==> config.mk <==
export PLATFORM = asap7
export DESIGN_NAME = fetch_unit
export DESIGN_NICKNAME = d
export VERILOG_FILES = /design/src/rtl/fetch_unit.sv
export SDC_FILE = /design/constraint.sdc
export NUM_CORES = 1
export LEC_CHECK = 0
export ABC_AREA = 1
export BUFFER_PORTS_ARGS = -buffer_cell BUFx3_ASAP7_75t_R
export CAP_MARGIN = 20
export CORE_MARGIN = 1
export CORE_UTILIZATION = 55
export CORNER = TC
export CTS_CLUSTER_SIZE = 28
export DETAILED_ROUTE_END_ITERATION = 10
export GPL_ROUTABILITY_DRIVEN = 0
export PLACE_DENSITY_LB_ADDON = 0.12
export SETUP_SLACK_MARGIN = 40.0
export SLEW_MARGIN = 20
export SYNTH_ARGS = -nofsm -noshare
export SYNTH_HDL_FRONTEND = slang
export SYNTH_SLANG_ARGS = --single-unit
==> constraint.sdc <==
# times in ps, capacitances in fF
create_clock -name clk -period 820 [get_ports clk]
set_input_delay 205 -clock clk [delete_from_list [all_inputs] [get_ports clk]]
set_output_delay 205 -clock clk [all_outputs]
set_load 5 [all_outputs]
==> src/rtl/fetch_unit.sv <==
// Instruction-fetch stage: owns the fetch PC, reads the combinational
// instruction memory, and buffers {pc, instr} pairs in a small in-order
// queue for decode. Redirects from execute flush the queue. A misaligned
// redirect target latches a sticky fault that stops fetch until reset.
//
// Handshake to decode (valid/ready): out_valid/out_instr/out_pc/out_pc_plus4
// describe the head entry. A transfer happens on a rising edge where
// out_valid & out_ready. While out_valid & ~out_ready the head is held
// stable. out_valid never depends combinationally on out_ready.
module fetch_unit #(
  parameter logic [31:0] RESET_PC = 32'h0000_0000,
  parameter int          DEPTH    = 2
) (
  input  logic        clk,
  input  logic        rst,
  output logic [31:0] imem_addr,
  input  logic [31:0] imem_rdata,
  input  logic        redirect,
  input  logic [31:0] redirect_pc,
  output logic        out_valid,
  input  logic        out_ready,
  output logic [31:0] out_instr,
  output logic [31:0] out_pc,
  output logic [31:0] out_pc_plus4,
  output logic        fetch_fault
);

  localparam int PW = (DEPTH > 1) ? $clog2(DEPTH) : 1;
  localparam int CW = PW + 1;
  localparam logic [CW-1:0] FULL = CW'(DEPTH);

  logic [31:0]   fetch_pc;
  logic          fault_q;
  logic [31:0]   pc_q    [DEPTH];
  logic [31:0]   instr_q [DEPTH];
  logic [PW-1:0] rd_ptr;
  logic [PW-1:0] wr_ptr;
  logic [CW-1:0] count;

  logic head_valid;
  logic pop;
  logic push;
  logic misaligned;

  assign head_valid = (count != '0) & ~fault_q;
  assign pop        = head_valid & out_ready;
  // A full queue can still accept a word when the head leaves the same cycle.
  assign push       = ~redirect & ~fault_q & ((count < FULL) | pop);
  assign misaligned = redirect & (redirect_pc[1:0] != 2'b00);

  assign imem_addr    = fetch_pc;
  assign out_valid    = head_valid;
  assign fetch_fault  = fault_q;
  assign out_pc       = head_valid ? pc_q[rd_ptr] : 32'h0;
  assign out_instr    = head_valid ? instr_q[rd_ptr] : 32'h0;
  assign out_pc_plus4 = head_valid ? (pc_q[rd_ptr] + 32'd4) : 32'h0;

  // Control state: fetch PC, pointers, occupancy and the sticky fault.
  always_ff @(posedge clk or negedge rst) begin
    if (!rst) begin
      fetch_pc <= RESET_PC;
      fault_q  <= 1'b0;
      rd_ptr   <= '0;
      wr_ptr   <= '0;
      count    <= '0;
    end else if (redirect) begin
      // Redirect wins over push/pop; any head popped now is simply dropped
      // along with the rest of the queue.
      fetch_pc <= redirect_pc;
      rd_ptr   <= '0;
      wr_ptr   <= '0;
      count    <= '0;
      if (misaligned) fault_q <= 1'b1;
    end else begin
      if (push) begin
        fetch_pc <= fetch_pc + 32'd4;
        wr_ptr   <= wr_ptr + 1'b1;
      end
      if (pop) rd_ptr <= rd_ptr + 1'b1;
      case ({push, pop})
        2'b10:   count <= count + 1'b1;
        2'b01:   count <= count - 1'b1;
        default: count <= count;
      endcase
    end
  end

  // Queue storage: capture {fetch_pc, imem_rdata} at the write pointer.
  always_ff @(posedge clk or negedge rst) begin
    if (!rst) begin
      for (int i = 0; i < DEPTH; i++) begin
        pc_q[i]    <= 32'h0;
        instr_q[i] <= 32'h0;
      end
    end else if (push) begin
      pc_q[wr_ptr]    <= fetch_pc;
      instr_q[wr_ptr] <= imem_rdata;
    end
  end

endmodule
==> out/qor.yml <==
reg2reg_slack_ps: 444
status: "complete, no violations"
clock_power_share: 0.306
grt_pass1_wl_um: 5100
cts_setup_buffers: 0
rsz0062_at_grt: "no"
setup_viol: 0
final.setup.tns_ps: 0
num_rows: 61
synth.largest_area_cell: "DFFASRHQNx1"
nFillCells: 1564
p_int_mw: 0.413
post_synth_inst_count: 1164
via_per_inst: 6.74
drtPass1Iterations: 4
cts_hold_buf: 0
die_w_um: 18.7
yosysWarnings: 1
hp-class: "reg -> reg"
drive_above_1_share: 0.250
overflow: 0
portBuffers: 197
sw_frac_of_total: 0.334
numCtsBuffers: 17
regArea_um2: 62.5
combPwrFrac: 0.265
cts_sinks: 165
wl_per_cell_um: 1.97
peakVddDrop_uv: 2150
drt_first_iter_violations: 252
fin_skew_ps: 6.76
synth_seq_cells: 165
cellLeakagePower_nw: 143
syn_area_per_cell_um2: 0.131
grt_max_degree: 102
tightest_slew_ps: 178
grt_pass1_vias: 10100
yosysMostFrequentCell: "NOR2x1"
synth_cell_types: 32
arrival_ps: 488
worstSetupPathType: "reg -> out"
crit_required_ps: 615
num_antenna_cells: 0
dpl.hpwl_um: 2370
placedInstanceArea_um2: 177
async_flop_share: 1.00
cts_buffer_depth: 2
max_freq_mhz: 1440
postLayoutCellArea_um2: 182
dieHeight_um: 18.7
grt_usage: 0.113
power_switching_mw: 0.207
m3_length_um: 1450
drc: 0
cts_resized: 0
syn_area_um2: 153
multiInputGateArea_um2: 80.4
ioPinCount: 198
m4_length_um: 398
yosys-top-cells-count: "308 x NOR2x1, 165 x DFFASRHQNx1, 164 x AO21x1"
powerDensity_mw_per_mm2: 3410
synth_ff_type: "DFFASRHQNx1"
cts_root_buf: "BUFx4"
maxSlewViolCount: 0
antenna_left: 0
finalCritPeriodShare: 0.846
clock_latency_ps: 85
wl_m2_um: 1250
totalWireLength_um: 3200
yosysTopAreaCellShare: 0.409
die_area_um2: 349
finalCriticalPeriod_ps: 693
cts_tree: "done"
path_clk_slew_ps: 17
start_util: 0.558
area_growth_pct: 18.9
worstPathMaxFanout: 38
synthTopCellsByArea: "DFFASRHQNx1 41%, NOR2x1 18%, AO21x1 9.4%, NAND2x1 5.3%, OAI21x1 3.9%"
htreeDepth: 4
start_kind: "flop"
share_seq_of_total_power: 0.428
cp-end-kind: "output pin"
slew_headroom: 0.445
final-hold-violation-count: 0
synth_seq_area_share: 0.409
nNetsFinal: 1560
vias: 10900
core_area_um2: 274
maxCapViolCount: 0
-- layout make-up --
type / count / area share
clock buffers: 21 / 0.0216
clock inverters: 7 / 0.00337
inverters: 101 / 0.0246
multi-input cells: 833 / 0.442
flip-flops and latches: 165 / 0.344
well taps: 122 / 0.0196
tie cells: 165 / 0.0397
repair buffers: 209 / 0.105
-- cell families after synthesis --
| kind of cell | count (synthesis) | synth area share |
|---|---|---|
| buf+inv | 165 | 0.0652 |
| flops | 165 | 0.409 |
| xor+xnor | 9 | 0.00944 |
| other cells | 1 | 0.000286 |
| compound gates | 304 | 0.200 |
| simple gates | 520 | 0.316 |
-- sequential cells by signal, summed over array words and instances, names as in the netlist --
register     cells
instr_q         64
pc_q            64
imem_addr       32
count            2
fetch_fault      1
rd_ptr           1
wr_ptr           1
-- path summary, 6_finish.rpt --
kind                             startpoint       endpoint  cells past startpoint
worst max-delay path            fetch_fault      out_pc[0]                      7
worst min-delay path                 wr_ptr         wr_ptr                      2
worst max register to register     count[1]       pc_q[12]                      7
worst min register to register       wr_ptr         wr_ptr                      2
max in group asynchronous               rst       pc_q[10]                      4
min in group asynchronous               rst  imem_addr[19]                      1
-- placed cells by master, fill, tap and decap left out, drive strengths merged --
master,n
AND3,15
INV,108
AOI21,13
OR3,3
AO32,3
XOR2,9
BUF,230
AO22,16
OR2,3
NAND3,19
OAI21,51
AO21,164
AOI22,8
OR4,2
OA211,1
NOR2,315
AO221,2
OA21,46
NOR3,2
DFFASRHQN,165
NAND2,101
AND2,56
TIEHI,165
AND4,4
-- power by group through the flow --
| stage | clock (mW) | combinational, mW | sequential (mW) |
|---|---|---|---|
| after floorplan | 0 | 0.132 | 0.268 |
| after global placement | 0 | 0.162 | 0.270 |
| after detailed placement | 0 | 0.163 | 0.271 |
| after CTS | 0.192 | 0.164 | 0.266 |
| after global routing | 0.199 | 0.173 | 0.267 |
| final | 0.190 | 0.165 | 0.266 |
-- routing by layer --
metal | track usage | share of wire | vias up
M7 | 0 | 0 | -
M6 | 0 | 0 | 0
M5 | 0.0272 | 0.032 | 0
M4 | 0.0319 | 0.12 | 116
M3 | 0.209 | 0.45 | 683
M2 | 0.290 | 0.39 | 5930
M1 | - | - | 4212
-- critical path, stage by stage, from the launching register on --
cell	delay [ps]
DFFASRHQNx1	55
INVx1	20
AO21x2	29
BUFx3	49
INVx2	103
BUFx3	60
OA21x2	34
BUFx3	24
-- stage by stage --
step                hold WS [ps]  cells  setup WS [ps]  power, mW   util
CTS                         73.6   1621            133      0.622  0.661
detailed placement          73.7   1593            223      0.434  0.645
finish                      74.0   1623            127      0.620  0.664
floorplan                   70.5   1328            304      0.400      -
global placement            72.9   1593            231      0.432  0.645
global route                76.1   1623            105      0.640  0.664
No activity file was read; power rests on OpenSTA's default activity.
